File: src/rtl/bus_retry_controller_if.sv
// Requester/bus/watchdog signal bundle for bus_retry_controller.
// The master modport is the controller side; the slave modport is the environment side.
interface bus_retry_controller_if #(
  parameter int ADDR_W = 8,
  parameter int RC_W   = 2
);
  logic              cmd_valid;
  logic [ADDR_W-1:0] cmd_addr;
  logic              cmd_ready;
  logic              bus_req;
  logic [ADDR_W-1:0] bus_addr;
  logic              bus_ack;
  logic              start_transaction;
  logic              complete_transaction;
  logic              timeout_error;
  logic              done;
  logic              fail;
  logic [RC_W-1:0]   retry_count;
  logic [15:0]       total_timeouts;

  modport master (
    input  cmd_valid, cmd_addr, bus_ack, timeout_error,
    output cmd_ready, bus_req, bus_addr, start_transaction, complete_transaction,
           done, fail, retry_count, total_timeouts
  );

  modport slave (
    output cmd_valid, cmd_addr, bus_ack, timeout_error,
    input  cmd_ready, bus_req, bus_addr, start_transaction, complete_transaction,
           done, fail, retry_count, total_timeouts
  );
endinterface

File: src/rtl/bus_retry_controller.sv
// Launches one bus command at a time, retries it after a fixed backoff on watchdog
// timeout, and reports done or fail once the attempts are exhausted.
module bus_retry_controller #(
  parameter int ADDR_W         = 8,
  parameter int MAX_RETRIES    = 3,
  parameter int BACKOFF_CYCLES = 4,
  parameter int RC_W           = 2
) (
  input  logic                    clk,
  input  logic                    reset,
  bus_retry_controller_if.master  bus
);

  localparam int BO_W = (BACKOFF_CYCLES > 1) ? $clog2(BACKOFF_CYCLES) : 1;

  typedef enum logic [1:0] {IDLE, ISSUE, WAIT, BACKOFF} state_t;

  state_t            state_q, state_d;
  logic [ADDR_W-1:0] addr_q, addr_d;
  logic [RC_W-1:0]   rc_q, rc_d;
  logic [15:0]       total_timeouts_q, total_timeouts_d;
  logic [BO_W-1:0]   bo_q, bo_d;
  logic              done_q, done_d;
  logic              fail_q, fail_d;
  logic              cmpl_q, cmpl_d;

  function automatic logic [15:0] sat_inc16(input logic [15:0] v);
    return (v == 16'hFFFF) ? v : v + 16'd1;
  endfunction

  always_comb begin
    state_d          = state_q;
    addr_d           = addr_q;
    rc_d             = rc_q;
    total_timeouts_d = total_timeouts_q;
    bo_d             = bo_q;
    done_d           = 1'b0;
    fail_d           = 1'b0;
    cmpl_d           = 1'b0;
    case (state_q)
      IDLE: begin
        if (bus.cmd_valid) begin
          addr_d  = bus.cmd_addr;
          rc_d    = '0;
          state_d = ISSUE;
        end
      end
      ISSUE, WAIT: begin
        state_d = WAIT;
        // Ack takes priority: a completed transfer is never retried.
        if (bus.bus_ack) begin
          cmpl_d  = 1'b1;
          done_d  = 1'b1;
          state_d = IDLE;
        end else if (bus.timeout_error) begin
          total_timeouts_d = sat_inc16(total_timeouts_q);
          cmpl_d           = 1'b1;
          if (rc_q == RC_W'(MAX_RETRIES)) begin
            fail_d  = 1'b1;
            state_d = IDLE;
          end else begin
            rc_d    = rc_q + 1'b1;
            bo_d    = BO_W'(BACKOFF_CYCLES - 1);
            state_d = BACKOFF;
          end
        end
      end
      BACKOFF: begin
        if (bo_q == '0) begin
          state_d = ISSUE;
        end else begin
          bo_d = bo_q - 1'b1;
        end
      end
      default: state_d = IDLE;
    endcase
  end

  always_ff @(posedge clk) begin
    if (reset) begin
      state_q          <= IDLE;
      addr_q           <= '0;
      rc_q             <= '0;
      total_timeouts_q <= '0;
      bo_q             <= '0;
      done_q           <= 1'b0;
      fail_q           <= 1'b0;
      cmpl_q           <= 1'b0;
    end else begin
      state_q          <= state_d;
      addr_q           <= addr_d;
      rc_q             <= rc_d;
      total_timeouts_q <= total_timeouts_d;
      bo_q             <= bo_d;
      done_q           <= done_d;
      fail_q           <= fail_d;
      cmpl_q           <= cmpl_d;
    end
  end

  assign bus.cmd_ready            = (state_q == IDLE);
  assign bus.bus_req              = (state_q == ISSUE) || (state_q == WAIT);
  assign bus.start_transaction    = (state_q == ISSUE);
  assign bus.complete_transaction = cmpl_q;
  assign bus.done                 = done_q;
  assign bus.fail                 = fail_q;
  assign bus.bus_addr             = addr_q;
  assign bus.retry_count          = rc_q;
  assign bus.total_timeouts       = total_timeouts_q;

endmodule

File: src/flat_wrapper.sv
// flat-port wrapper written by rule: the top's interface ports become plain ports
module bus_retry_controller_flat 
#(
  parameter int ADDR_W         = 8,
  parameter int MAX_RETRIES    = 3,
  parameter int BACKOFF_CYCLES = 4,
  parameter int RC_W           = 2
)
  (clk, reset, bus_cmd_valid, bus_cmd_addr, bus_bus_ack, bus_timeout_error, bus_cmd_ready, bus_bus_req, bus_bus_addr, bus_start_transaction, bus_complete_transaction, bus_done, bus_fail, bus_retry_count, bus_total_timeouts);
  bus_retry_controller_if #(.ADDR_W(ADDR_W), .RC_W(RC_W)) bus_i ();
  input  logic clk;
  input  logic reset;
  input wire logic [$bits(bus_i.cmd_valid)-1:0] bus_cmd_valid;
  input wire logic [$bits(bus_i.cmd_addr)-1:0] bus_cmd_addr;
  input wire logic [$bits(bus_i.bus_ack)-1:0] bus_bus_ack;
  input wire logic [$bits(bus_i.timeout_error)-1:0] bus_timeout_error;
  output wire logic [$bits(bus_i.cmd_ready)-1:0] bus_cmd_ready;
  output wire logic [$bits(bus_i.bus_req)-1:0] bus_bus_req;
  output wire logic [$bits(bus_i.bus_addr)-1:0] bus_bus_addr;
  output wire logic [$bits(bus_i.start_transaction)-1:0] bus_start_transaction;
  output wire logic [$bits(bus_i.complete_transaction)-1:0] bus_complete_transaction;
  output wire logic [$bits(bus_i.done)-1:0] bus_done;
  output wire logic [$bits(bus_i.fail)-1:0] bus_fail;
  output wire logic [$bits(bus_i.retry_count)-1:0] bus_retry_count;
  output wire logic [$bits(bus_i.total_timeouts)-1:0] bus_total_timeouts;
  assign bus_i.cmd_valid = bus_cmd_valid;
  assign bus_i.cmd_addr = bus_cmd_addr;
  assign bus_i.bus_ack = bus_bus_ack;
  assign bus_i.timeout_error = bus_timeout_error;
  assign bus_cmd_ready = bus_i.cmd_ready;
  assign bus_bus_req = bus_i.bus_req;
  assign bus_bus_addr = bus_i.bus_addr;
  assign bus_start_transaction = bus_i.start_transaction;
  assign bus_complete_transaction = bus_i.complete_transaction;
  assign bus_done = bus_i.done;
  assign bus_fail = bus_i.fail;
  assign bus_retry_count = bus_i.retry_count;
  assign bus_total_timeouts = bus_i.total_timeouts;
  bus_retry_controller #(.ADDR_W(ADDR_W), .MAX_RETRIES(MAX_RETRIES), .BACKOFF_CYCLES(BACKOFF_CYCLES), .RC_W(RC_W)) u_core (.clk(clk), .reset(reset), .bus(bus_i));
endmodule
File: config.mk
export PLATFORM = ihp-sg13g2
export DESIGN_NAME = bus_retry_controller_flat
export DESIGN_NICKNAME = d
export VERILOG_FILES = /design/src/rtl/bus_retry_controller_if.sv /design/src/rtl/bus_retry_controller.sv /design/src/flat_wrapper.sv
export SDC_FILE = /design/constraint.sdc
export NUM_CORES = 1
export LEC_CHECK = 0
export BUFFER_PORTS_ARGS = -buffer_cell sg13g2_buf_2
export CAP_MARGIN = 40
export CORE_ASPECT_RATIO = 1.2
export CORE_MARGIN = 20
export CORE_UTILIZATION = 50
export DETAILED_ROUTE_END_ITERATION = 7
export PLACE_DENSITY_LB_ADDON = 0.2
export SYNTH_ARGS = -nofsm -noshare
export SYNTH_HDL_FRONTEND = slang
export SYNTH_SLANG_ARGS = --single-unit
File: constraint.sdc
create_clock -name clk -period 1.25 [get_ports clk]
set_input_delay 0.0625 -clock clk [delete_from_list [all_inputs] [get_ports clk]]
set_output_delay 0.0625 -clock clk [all_outputs]
set_load 0.01 [all_outputs]
Yosys cells after proc, flatten, opt, wreduce, memory -nomap -nowiden --
Cells that the tools add are included.
Word-level totals: flip-flop bits (word level) 33, bits in latches 0, RAM bits 0, bits in read-only memories 0, input bits 13, output and inout bits 32, word-level logic and storage cells 59, memories 0
Operators by class: add/sub/neg operators 3, multiply operators 0, div/mod/pow operators 0, order comparisons 0, eq/ne operators 11, shift operators 0, muxes and demuxes 20, bitwise gates (word level) 4, reductions and logical operators 13
Operator list (number):
- $mux 2 | 13
- $add 16x1->16 const B | 1
- $eq 16x16->1 const B | 1
- $ne 2x2->1 const B | 5
- $reduce_and 5->1 | 2
- $pmux 2 s2 | 2
- $eq 2x2->1 const B | 3
- $pmux 2 s3 | 1
- $logic_not 2->1 | 2
- $mux 1 | 4
- $not 1->1 | 4
- $reduce_and 2->1 | 2
- $reduce_and 4->1 | 1
- $reduce_bool 2->1 | 2
- $reduce_or 2->1 | 2
- $reduce_or 4->1 | 1
- $add 2x1->2 const B | 1
- $eq 2x1->1 const B | 1
- $ne 2x1->1 const B | 1
- $sub 2x1->2 const B | 1
- $logic_or 1x1->1 | 1

Depth between registers and ports, before layout --
Gate-level depths: netlist of the first run.
word-level depth 5, gate-level depth with buffers 5, gate-level depth less buffers 5

Worst setup path after synthesis of the first run --
OpenSTA, ideal clock, no wires.
kind reg-to-reg, from register u_core.state_q[1], to register u_core.total_timeouts_q[10], in the netlist u_core.bus.total_timeouts[10], setup time 0.138 ns, data arrival time 0.993 ns, data required time 1.112 ns, path slack 0.120 ns, stages on the path, launching flop included 6, path buffers 0, clock period less this slack 1.130 ns, cells stage by stage dfrbpq_1 -> xnor2_1 -> inv_1 -> nand4_1 -> nor4_1 -> a221oi_1
On the way: word-level cells in the longest chain between the ends 3, elaborated cells on any way between the ends 4, classes of those cells eq/ne (2); reduce/logical (2)
Ends and longest elaborated chain:
- start: declaration | RTL line bus_retry_controller.sv:18 | state_t state_q, state_d;
- start signal: assignment | RTL line bus_retry_controller.sv:90 | state_q <= state_d;
- $eq 2x1->1 / $eq 2x2->1 (equally long branches) | RTL line bus_retry_controller.sv:40 | case (state_q)
- $reduce_or 2->1 * | RTL line bus_retry_controller.sv:40
- $reduce_and 4->1 (no source line) *
- end signal: assignment | RTL line bus_retry_controller.sv:93 | total_timeouts_q <= total_timeouts_d;
- end: declaration | RTL line bus_retry_controller.sv:21 | logic [15:0] total_timeouts_q, total_timeouts_d;
Every way passes the cells marked *; elsewhere a longest branch is shown, timed or not. A chain may end at the register's enable or synchronous reset.

Final worst setup path of the first run --
from register u_core.total_timeouts_q[8], in the netlist u_core.bus.total_timeouts[8], to register u_core.total_timeouts_q[4], in the netlist u_core.bus.total_timeouts[4]
On the way: word-level cells in the longest chain between the ends 3
Ends and longest elaborated chain:
- $eq 16x16->1 | RTL line bus_retry_controller.sv:28 | return (v == 16'hFFFF) ? v : v + 16'd1;
- $not 1->1 (no source line)
- $reduce_and 4->1 (no source line)
Every way passes these cells.

==> results of run 1 <==
## through the flow
stage,total power [W],cells,util
CTS,0.00218,290,0.701
floorplan,0.00158,214,-
detailed placement,0.00165,274,0.671
global route,0.00225,293,0.710
global placement,0.00165,274,0.671
finish,0.00217,293,0.710
## worst paths after layout
path	slack (ns)	start	to	cells after the start
setup / recovery	0.10	u_core.bus.total_timeouts[8]	u_core.bus.total_timeouts[4]	5
setup reg to reg	0.10	u_core.bus.total_timeouts[8]	u_core.bus.total_timeouts[4]	5
hold reg to reg	0.30	u_core.bus.bus_addr[2]	u_core.bus.bus_addr[2]	2
hold / removal	0.01	bus_cmd_addr[1]	u_core.bus.bus_addr[1]	3
## cell usage after synthesis
cell      instances  area, um^2
a221oi_1          6        87.1
buf_1             5        36.3
or3_1             1        12.7
dfrbpq_1         33        1620
nand3b_1          2        25.4
inv_1            13        70.8
nand3_1          10        90.7
nor4_1            2        21.8
nor3_1           11        99.8
mux2_1            4        72.6
nor2_1           16         116
or4_2             1        16.3
nor2b_1           9        81.6
and4_1            2        29.0
a21oi_1          25         227
nand4_1           4        43.5
nand2b_1          2        18.1
and4_2            1        16.3
and2_1            5        45.4
nor4_2            1        21.8
o21ai_1           3        27.2
tiehi             1        7.26
and3_1            2        25.4
nand2_1          22         160
xnor2_1           1        14.5
## layout make-up
class	count	area, um^2
clock buffer	9	131
multi-input combinational	130	1270
tie	33	240
fill	289	1610
clock inverter	7	38.1
timing repair buffer	68	584
inverter	13	70.8
sequential	33	1620
## flip-flops by register name, indices dropped and copies added (netlist names)
signal / count
u_core.state_q: 2
u_core.bus.fail: 1
u_core.bus.retry_count: 2
u_core.bus.done: 1
u_core.bus.complete_transaction: 1
u_core.bo_q: 2
u_core.bus.total_timeouts: 16
u_core.bus.bus_addr: 8
## kinds of logic (layout without fill, tap and decap cells)
| logic type | after synthesis | after routing | share of synthesized area |
|---|---|---|---|
| XOR/XNOR | 1 | 1 | 0.00487 |
| flip-flops | 33 | 33 | 0.542 |
| multiplexers | 4 | 4 | 0.0243 |
| AND/OR/NAND/NOR | 91 | 91 | 0.276 |
| AO/OA/AOI/OAI | 34 | 34 | 0.114 |
| other | 1 | 33 | 0.00243 |
| buffers and inverters | 18 | 97 | 0.0359 |
## what timing repair did
action                                  in CTS  in global routing
hold endpoints to repair                     0                  1
hold buffers                                 0                  1
endpoints found under the setup margin       0                  7
setup buffers                                0                  2
gates resized for setup                      0                  2
## worst max-delay path: stages (launching register included)
cell and delay (ns):
dfrbpq_1 0.21, nand4_1 0.26, nor3_1 0.15, buf_1 0.15, nand2_1 0.09, a221oi_1 0.14
## layout by cell type (no fill, tap or decap)
cell	synthesis	routed
and3_1	2	2
nand2b_1	2	2
nor2b_1	9	9
and2_1	5	5
a221oi_1	6	6
nor3_2	0	1
tiehi	1	33
xnor2_1	1	1
inv_1	13	20
nand2_1	22	22
and4_1	2	2
dfrbpq_1	33	33
o21ai_1	3	3
nand3_1	10	10
buf_2	0	45
dlygate4sd3_1	0	1
nor3_1	11	10
nor4_1	2	1
a21oi_1	25	25
and4_2	1	1
nor2_1	16	16
nand4_1	4	4
or3_1	1	1
nand3b_1	2	2
buf_1	5	22
buf_4	0	9
or4_2	1	1
nor4_2	1	2
mux2_1	4	4
## per-layer routing
layer,GRT usage,vias up,wire (um)
Metal1,-,852,-
Metal2,0.172,668,3480
Metal3,0.0844,28,2320
Metal4,0,0,135
Metal5,0,-,0
## power by group through the flow
stage	combinational [W]	sequential (W)	clock (W)
2_1_floorplan	0.0000770	0.00150	0
3_3_place_gp	0.000151	0.00150	0
3_5_place_dp	0.000153	0.00150	0
4_1_cts	0.000154	0.00148	0.000547
5_1_grt	0.000179	0.00148	0.000591
6_report	0.000158	0.00148	0.000533
==> impl_metrics.tcl, run 1 <==
set metrics [dict create \
    status "finished clean" \
    worstSetupEndpointType "flop" \
    ys_warn_count 1 \
    grt_first_pass_wirelength_mm 9.31 \
    final.period_utilization 0.918 \
    insertion_delay_ns 0.22 \
    cts-root-buf "buf_4" \
    power.switching_w 0.000361 \
    grtUsageTotal 0.0613 \
    cp-start-kind "flop" \
    crit_arrival_ns 1.22 \
    seqPwrFrac 0.682 \
    num_vias 1548 \
    setup_tns_ns 0 \
    drc 0 \
    grt-ovfl-total 0 \
    crit_type "reg -> reg" \
    cts_max_level 3 \
    wl_per_cell_um 20.2 \
    synth_area_um2 2980 \
    synth_seq_cells 33 \
    p_per_area_nw_per_um2 550 \
    clk_pin_slew_ns 0.04 \
    cts.sinks 33 \
    combPwrFrac 0.073 \
    power_leakage_nw 115 \
    syn_area_per_cell_um2 16.4 \
    drt-initial-drc-count 80 \
    whs_ns 0.0132 \
    grt_antenna_before_repair 0 \
    internal_power_w 0.00181 \
    boundaryPins 45 \
    yosysUniqueCellTypes 25 \
    grt_setup_unrepaired "false" \
    synthToLayoutAreaGrowth_pct 32.4 \
    max-slew-margin-rel 0.897 \
    postPlaceCellArea_um2 3730 \
    cts_tree "built" \
    viasPerCell 5.28 \
    cts_made_buffers 9 \
    die-area_um2 13800 \
    drv_slew 0 \
    portBuffers 44 \
    taps 0 \
    die_y_um 125 \
    cts_max_path_buffers 2 \
    ant_nets 0 \
    dpl.hpwl_mm 4.72 \
    hold_viol_final 0 \
    fmax_mhz 871 \
    start_util 0.536 \
    drv_fanout 0 \
    die_w_um 111 \
    dr.pass1.iters 4 \
    worst-path-max-fanout 5 \
    required_ns 1.33 \
    power_frac_clock 0.245 \
    ys_seq_area_frac 0.542 \
    cap_violations 0 \
    p_sw_frac 0.166 \
    core-area_um2 5560 \
    final_area_um2 3950 \
    gp_congestion 0.513 \
    drive_above_1_share 0.201 \
    finalSetupViolCount 0 \
    fin_crit_ns 1.15 \
    grt_max_degree 9 \
    setup_slack_ns 0.102 \
    min_path_type "in -> reg" \
    worst_slew_pin_slew_ns 0.259 \
    std_cell_rows 21 \
    ir_drop_uv 18000 \
    wirelength_mm 5.93 \
    antenna_cells 0 \
    grt_pass1_vias 1522 \
    synthCells 182 \
    dp_slack_ns 0.0715 \
    clock_skew_ns 0.00568 \
    nets 301 \
]
(Power assumes the default switching activity.)
==> run 2: changes to the inputs <==
- CORE_UTILIZATION: 50 -> 57
- clock period: 1.25 -> 1.4 ns (I/O delays scaled with it)
==> impl_metrics.tcl, run 2 (same netlist as run 1, synthesis figures left out) <==
set metrics [dict create \
    drv_slew 0 \
    worstPathCellList "xnor2_1, nor4_2, nand3_1, mux2_1" \
    status "finished clean" \
    setup_tns_ns 0 \
    start_util 0.600 \
    crit_arrival_ns 1.33 \
    cts_made_buffers 9 \
    p_sw_frac 0.167 \
    cts_tree "built" \
    portBuffers 44 \
    synthToLayoutAreaGrowth_pct 28.8 \
    grt_setup_unrepaired "false" \
    cts_resized 0 \
    hold_viol_final 0 \
    num_vias 1513 \
    power.switching_w 0.000324 \
    fmax_mhz 810 \
    grtUsagemetal3 0.0993 \
    cts_max_level 3 \
    n_fill_cell 232 \
    clk_pin_slew_ns 0.04 \
    cts_max_path_buffers 2 \
    max-slew-margin-rel 0.878 \
    wirelength_mm 5.84 \
    die-area_um2 12600 \
    final_cell_mix "44 x buf_2, 33 x dfrbpq_1, 33 x tiehi" \
    p_per_area_nw_per_um2 504 \
    internal_power_w 0.00161 \
    insertion_delay_ns 0.22 \
    worst_slew_pin_slew_ns 0.306 \
    combPwrFrac 0.070 \
    drt-initial-drc-count 60 \
    dr.pass1.iters 4 \
    ant_nets 0 \
    die_w_um 106 \
    largest_reg_flops 16 \
    critPathBufInv 0 \
    taps 0 \
    boundaryPins 45 \
    drive_above_1_share 0.199 \
    ir_drop_uv 6660 \
    finalSetupViolCount 0 \
    grt_busiest_layer "Metal2" \
    grt_antenna_before_repair 0 \
    gp_congestion 0.525 \
    nets 289 \
    grtUsageTotal 0.0693 \
    use_metal4 0 \
    grt-ovfl-total 0 \
    cp-start-kind "flop" \
    drc 0 \
    std_cell_rows 20 \
    wl_per_cell_um 20.8 \
    seqPwrFrac 0.684 \
    die_y_um 119 \
    use_metal2 0.189 \
    worst-path-max-fanout 8 \
    required_ns 1.50 \
    crit_type "reg -> reg" \
    power_frac_clock 0.246 \
    cts.sinks 33 \
    worstSetupEndpointType "flop" \
    fin_crit_ns 1.24 \
    core-area_um2 4970 \
    final.period_utilization 0.882 \
    grt_max_degree 9 \
    slowest_stage "nor4_2" \
    grt_pass1_vias 1523 \
    total_power_w 0.00194 \
    antenna_cells 0 \
    cpPeakStageDelay_ns 0.33 \
    viasPerCell 5.38 \
    cap_violations 0 \
    min_path_type "in -> reg" \
    final_common_cell "buf_2" \
    whs_ns 0.0226 \
    power_leakage_nw 87.1 \
    clock_skew_ns 0.00402 \
    grt_first_pass_wirelength_mm 9.48 \
    cts-root-buf "buf_4" \
    drv_fanout 0 \
    dpl.hpwl_mm 4.67 \
    path_delay_family "simple AND/OR/NAND/NOR gates" \
]
-- run 2: cell types whose count changed in the layout (fill, tap and decap cells not counted) --
cell,previous run,this run
buf_1,22,11
buf_2,45,44
nor3_1,10,11
nor3_2,1,0
nor4_1,1,2
nor4_2,2,1
-- run 2: stage by stage --
stage / std cells / worst slack, ns / area, um^2 / utilization
after detailed placement: 264 / 0.189 / 3660 / 0.736
after floorplan: 214 / 0.270 / 3220 / -
after global placement: 264 / 0.194 / 3660 / 0.736
after CTS: 280 / 0.171 / 3830 / 0.770
after global routing: 281 / 0.0487 / 3840 / 0.773
final: 281 / 0.165 / 3840 / 0.773
-- run 2: layout make-up --
type	count	area, um^2	share of cell area
inverters	13	70.8	0.0184
tie cells	33	240	0.0623
repair buffers	56	495	0.129
clock buffers	9	131	0.0340
multi-input cells	130	1250	0.326
flip-flops and latches	33	1620	0.421
clock inverters	7	38.1	0.00992
-- run 2: power by group through the flow --
stage / Combinational (W) / Sequential [W] / Clock (W)
finish: 0.000135 / 0.00133 / 0.000478
global route: 0.000154 / 0.00133 / 0.000538
CTS: 0.000134 / 0.00133 / 0.000488
detailed placement: 0.000133 / 0.00134 / 0
global placement: 0.000130 / 0.00134 / 0
floorplan: 0.0000688 / 0.00134 / 0
-- run 2: repair_timing --
action	4_1_cts	5_1_grt
endpoints found under the hold margin	0	1
setup buffers	0	0
hold buffers	0	1
-- run 2: path summary, 6_finish.rpt --
path                                                 endpoint  cells past startpoint                    from  slack (ns)
worst max-delay path            u_core.bus.total_timeouts[13]                      4       u_core.state_q[1]        0.16
worst max register to register  u_core.bus.total_timeouts[13]                      4       u_core.state_q[1]        0.16
worst min-delay path                   u_core.bus.bus_addr[3]                      3         bus_cmd_addr[3]        0.02
worst min register to register         u_core.bus.bus_addr[3]                      2  u_core.bus.bus_addr[3]        0.30
-- run 2: worst reg2reg max path: stages (launching register included) --
cell and delay [ns]:
dfrbpq_1 0.25, xnor2_1 0.21, nor4_2 0.33, nand3_1 0.16, mux2_1 0.16
-- run 2: layer usage --
metal | wire [um] | vias to the layer above | share of wire
Metal4 | 219 | 0 | 0.038
Metal2 | 3170 | 658 | 0.54
Metal5 | 0 | - | 0
Metal1 | - | 822 | -
Metal3 | 2440 | 33 | 0.42
==> run 3: changes to the inputs <==
- ABC_AREA: default -> 1
- CORE_MARGIN: 20 -> default
- CORE_UTILIZATION: 57 -> 58
==> impl_metrics.tcl, run 3 <==
set metrics [dict create \
    largest_reg_flops 16 \
    critPathBufInv 2 \
    worstSetupEndpointType "flop" \
    grt_setup_unrepaired "true" \
    grtUsageTotal 0.0781 \
    crit_arrival_ns 1.61 \
    wirelength_mm 6.44 \
    synthToLayoutAreaGrowth_pct 36.4 \
    insertion_delay_ns 0.22 \
    synth.largest_area_cell "dfrbpq_1" \
    max-slew-margin-rel 0.919 \
    slowest_stage "dfrbpq_2" \
    fmax_mhz 656 \
    fin_crit_ns 1.53 \
    path_delay_family "simple AND/OR/NAND/NOR gates" \
    min_from "reset" \
    portBuffers 44 \
    setup_tns_ns -1.42 \
    grt_max_degree 9 \
    num_vias 1631 \
    cp-startpoint "u_core.bus.total_timeouts[1]" \
    ant_nets 0 \
    yosysUniqueCellTypes 25 \
    final_cell_mix "51 x buf_2, 33 x tiehi, 31 x inv_1" \
    std_cell_rows 20 \
    grt_antenna_before_repair 0 \
    ys_top_cells_by_count "33 x dfrbpq_1, 31 x nand2_1, 24 x inv_1" \
    die_y_um 116 \
    start_util 0.625 \
    worstPathCellList "nand2_2, nor3_2, nand4_1, nor3_2, nand4_1, nor3_2, nand3_1, buf_1, nand2_2, buf_8, nand2_1, a21oi_1" \
    ys_seq_area_frac 0.513 \
    viasPerCell 4.97 \
    hold_viol_final 0 \
    cts_max_level 3 \
    clock_skew_ns 0.00832 \
    drv_fanout 0 \
    cpPeakStageDelay_ns 0.19 \
    syn_area_per_cell_um2 15.4 \
    grt_pass1_vias 1661 \
    synth_seq_cells 33 \
    cts_max_path_buffers 2 \
    cts_tree "built" \
    ys_warn_count 1 \
    drt-initial-drc-count 102 \
    drv_slew 0 \
    clk_pin_slew_ns 0.04 \
    synth_area_leaders "dfrbpq_1 51%, nand2_1 7.1%, a21oi_1 6.0%" \
    core-area_um2 5040 \
    worst-path-max-fanout 4 \
    min_path_type "in -> reg" \
    status "finished, violations left" \
    dr.pass1.iters 4 \
    dpl.hpwl_mm 4.79 \
    rr_startpoint "u_core.bus.total_timeouts[1]" \
    finalSetupViolCount 14 \
    boundaryPins 45 \
    final.period_utilization 1.09 \
    metal4WireLength_um 205 \
    critPathMostFrequentCell "nor3_2" \
    metal2_length_mm 3.91 \
    crit_type "reg -> reg" \
    power_leakage_nw 76.2 \
    violations "negative setup slack" \
    ys.flop_type "dfrbpq_1" \
    wl_metal3_mm 2.33 \
    ir_drop_uv 4790 \
    yosysMostFrequentCell "dfrbpq_1" \
    p_per_area_nw_per_um2 519 \
    cp-start-kind "flop" \
    antenna_cells 0 \
    final_common_cell "buf_2" \
    drive_above_1_share 0.287 \
    die_w_um 102 \
    synth_area_um2 3150 \
    cap_violations 0 \
    wl_per_cell_um 19.6 \
    required_ns 1.49 \
    drc 0 \
    grt_first_pass_wirelength_mm 10.2 \
    grt-ovfl-total 0 \
    die-area_um2 11800 \
    taps 0 \
    dpl.cell_count 305 \
    cts.sinks 33 \
    nets 336 \
    synthCells 205 \
    cts_made_buffers 9 \
    synth_top_area_frac 0.513 \
    finalNonFillerCells 328 \
    setup_slack_ns -0.125 \
    gp_congestion 0.489 \
    cts-root-buf "buf_4" \
    worst_slew_pin_slew_ns 0.204 \
]
-- run 3: layer usage --
metal | up-vias | track usage | share of wire
Metal2 | 703 | 0.233 | 0.61
Metal4 | 0 | 0 | 0.032
Metal1 | 893 | - | -
Metal5 | - | 0 | 0
Metal3 | 35 | 0.0981 | 0.36
-- run 3: final timing paths --
check                             endpoint  depth (start not counted)  slack, ns
min                         u_core.bo_q[1]                          2       0.01
min reg2reg         u_core.bus.bus_addr[4]                          2       0.29
max          u_core.bus.total_timeouts[10]                         12      -0.13
max reg2reg  u_core.bus.total_timeouts[10]                         12      -0.13
-- run 3: worst reg2reg max path: stages (launching register included) --
cell and delay, ns:
dfrbpq_2 0.19, nand2_2 0.06, nor3_2 0.10, nand4_1 0.16
nor3_2 0.11, nand4_1 0.16, nor3_2 0.11, nand3_1 0.11
buf_1 0.10, nand2_2 0.08, buf_8 0.10, nand2_1 0.05
a21oi_1 0.07
-- run 3: through the flow --
step                setup WS, ns  instance area (um^2)  hold WS (ns)   util  total power, W
floorplan                 -0.235                  3390         0.166      -         0.00160
global placement        -0.00760                  3970         0.235  0.786         0.00172
detailed placement       -0.0775                  3970         0.242  0.786         0.00173
CTS                      -0.0843                  4230       0.00931  0.838         0.00223
global route              -0.312                  4300     -0.000294  0.853         0.00232
finish                    -0.125                  4300        0.0129  0.853         0.00223
-- run 3: cells by family (layout without fill, tap and decap cells) --
kind of cell,count (synthesis),count (layout),share of synthesized area
buffers and inverters,33,124,0.0731
other,1,33,0.00230
flip-flops,33,33,0.513
AO/OA/AOI/OAI,36,36,0.105
AND/OR/NAND/NOR,90,90,0.252
XOR/XNOR,12,12,0.0552
-- run 3: cell type report --
cell class	count	area [um^2]
inverter	26	156
timing repair buffer	82	775
clock inverter	7	38.1
sequential	33	1620
fill	193	744
multi-input combinational	138	1340
clock buffer	9	131
tie	33	240
-- run 3: timing repair --
| item | in CTS | in global routing |
|---|---|---|
| pin swaps | 5 | 5 |
| gates resized for setup | 6 | 14 |
| setup endpoints to repair | 14 | 16 |
| hold buffers | 0 | 0 |
| setup buffers | 4 | 3 |
-- run 3: power breakdown --
| part | switching, W | internal (W) |
|---|---|---|
| clock | 0.000240 | 0.000250 |
| combinational | 0.000188 | 0.000144 |
| sequential | 0.0000319 | 0.00138 |
| total | 0.000460 | 0.00177 |
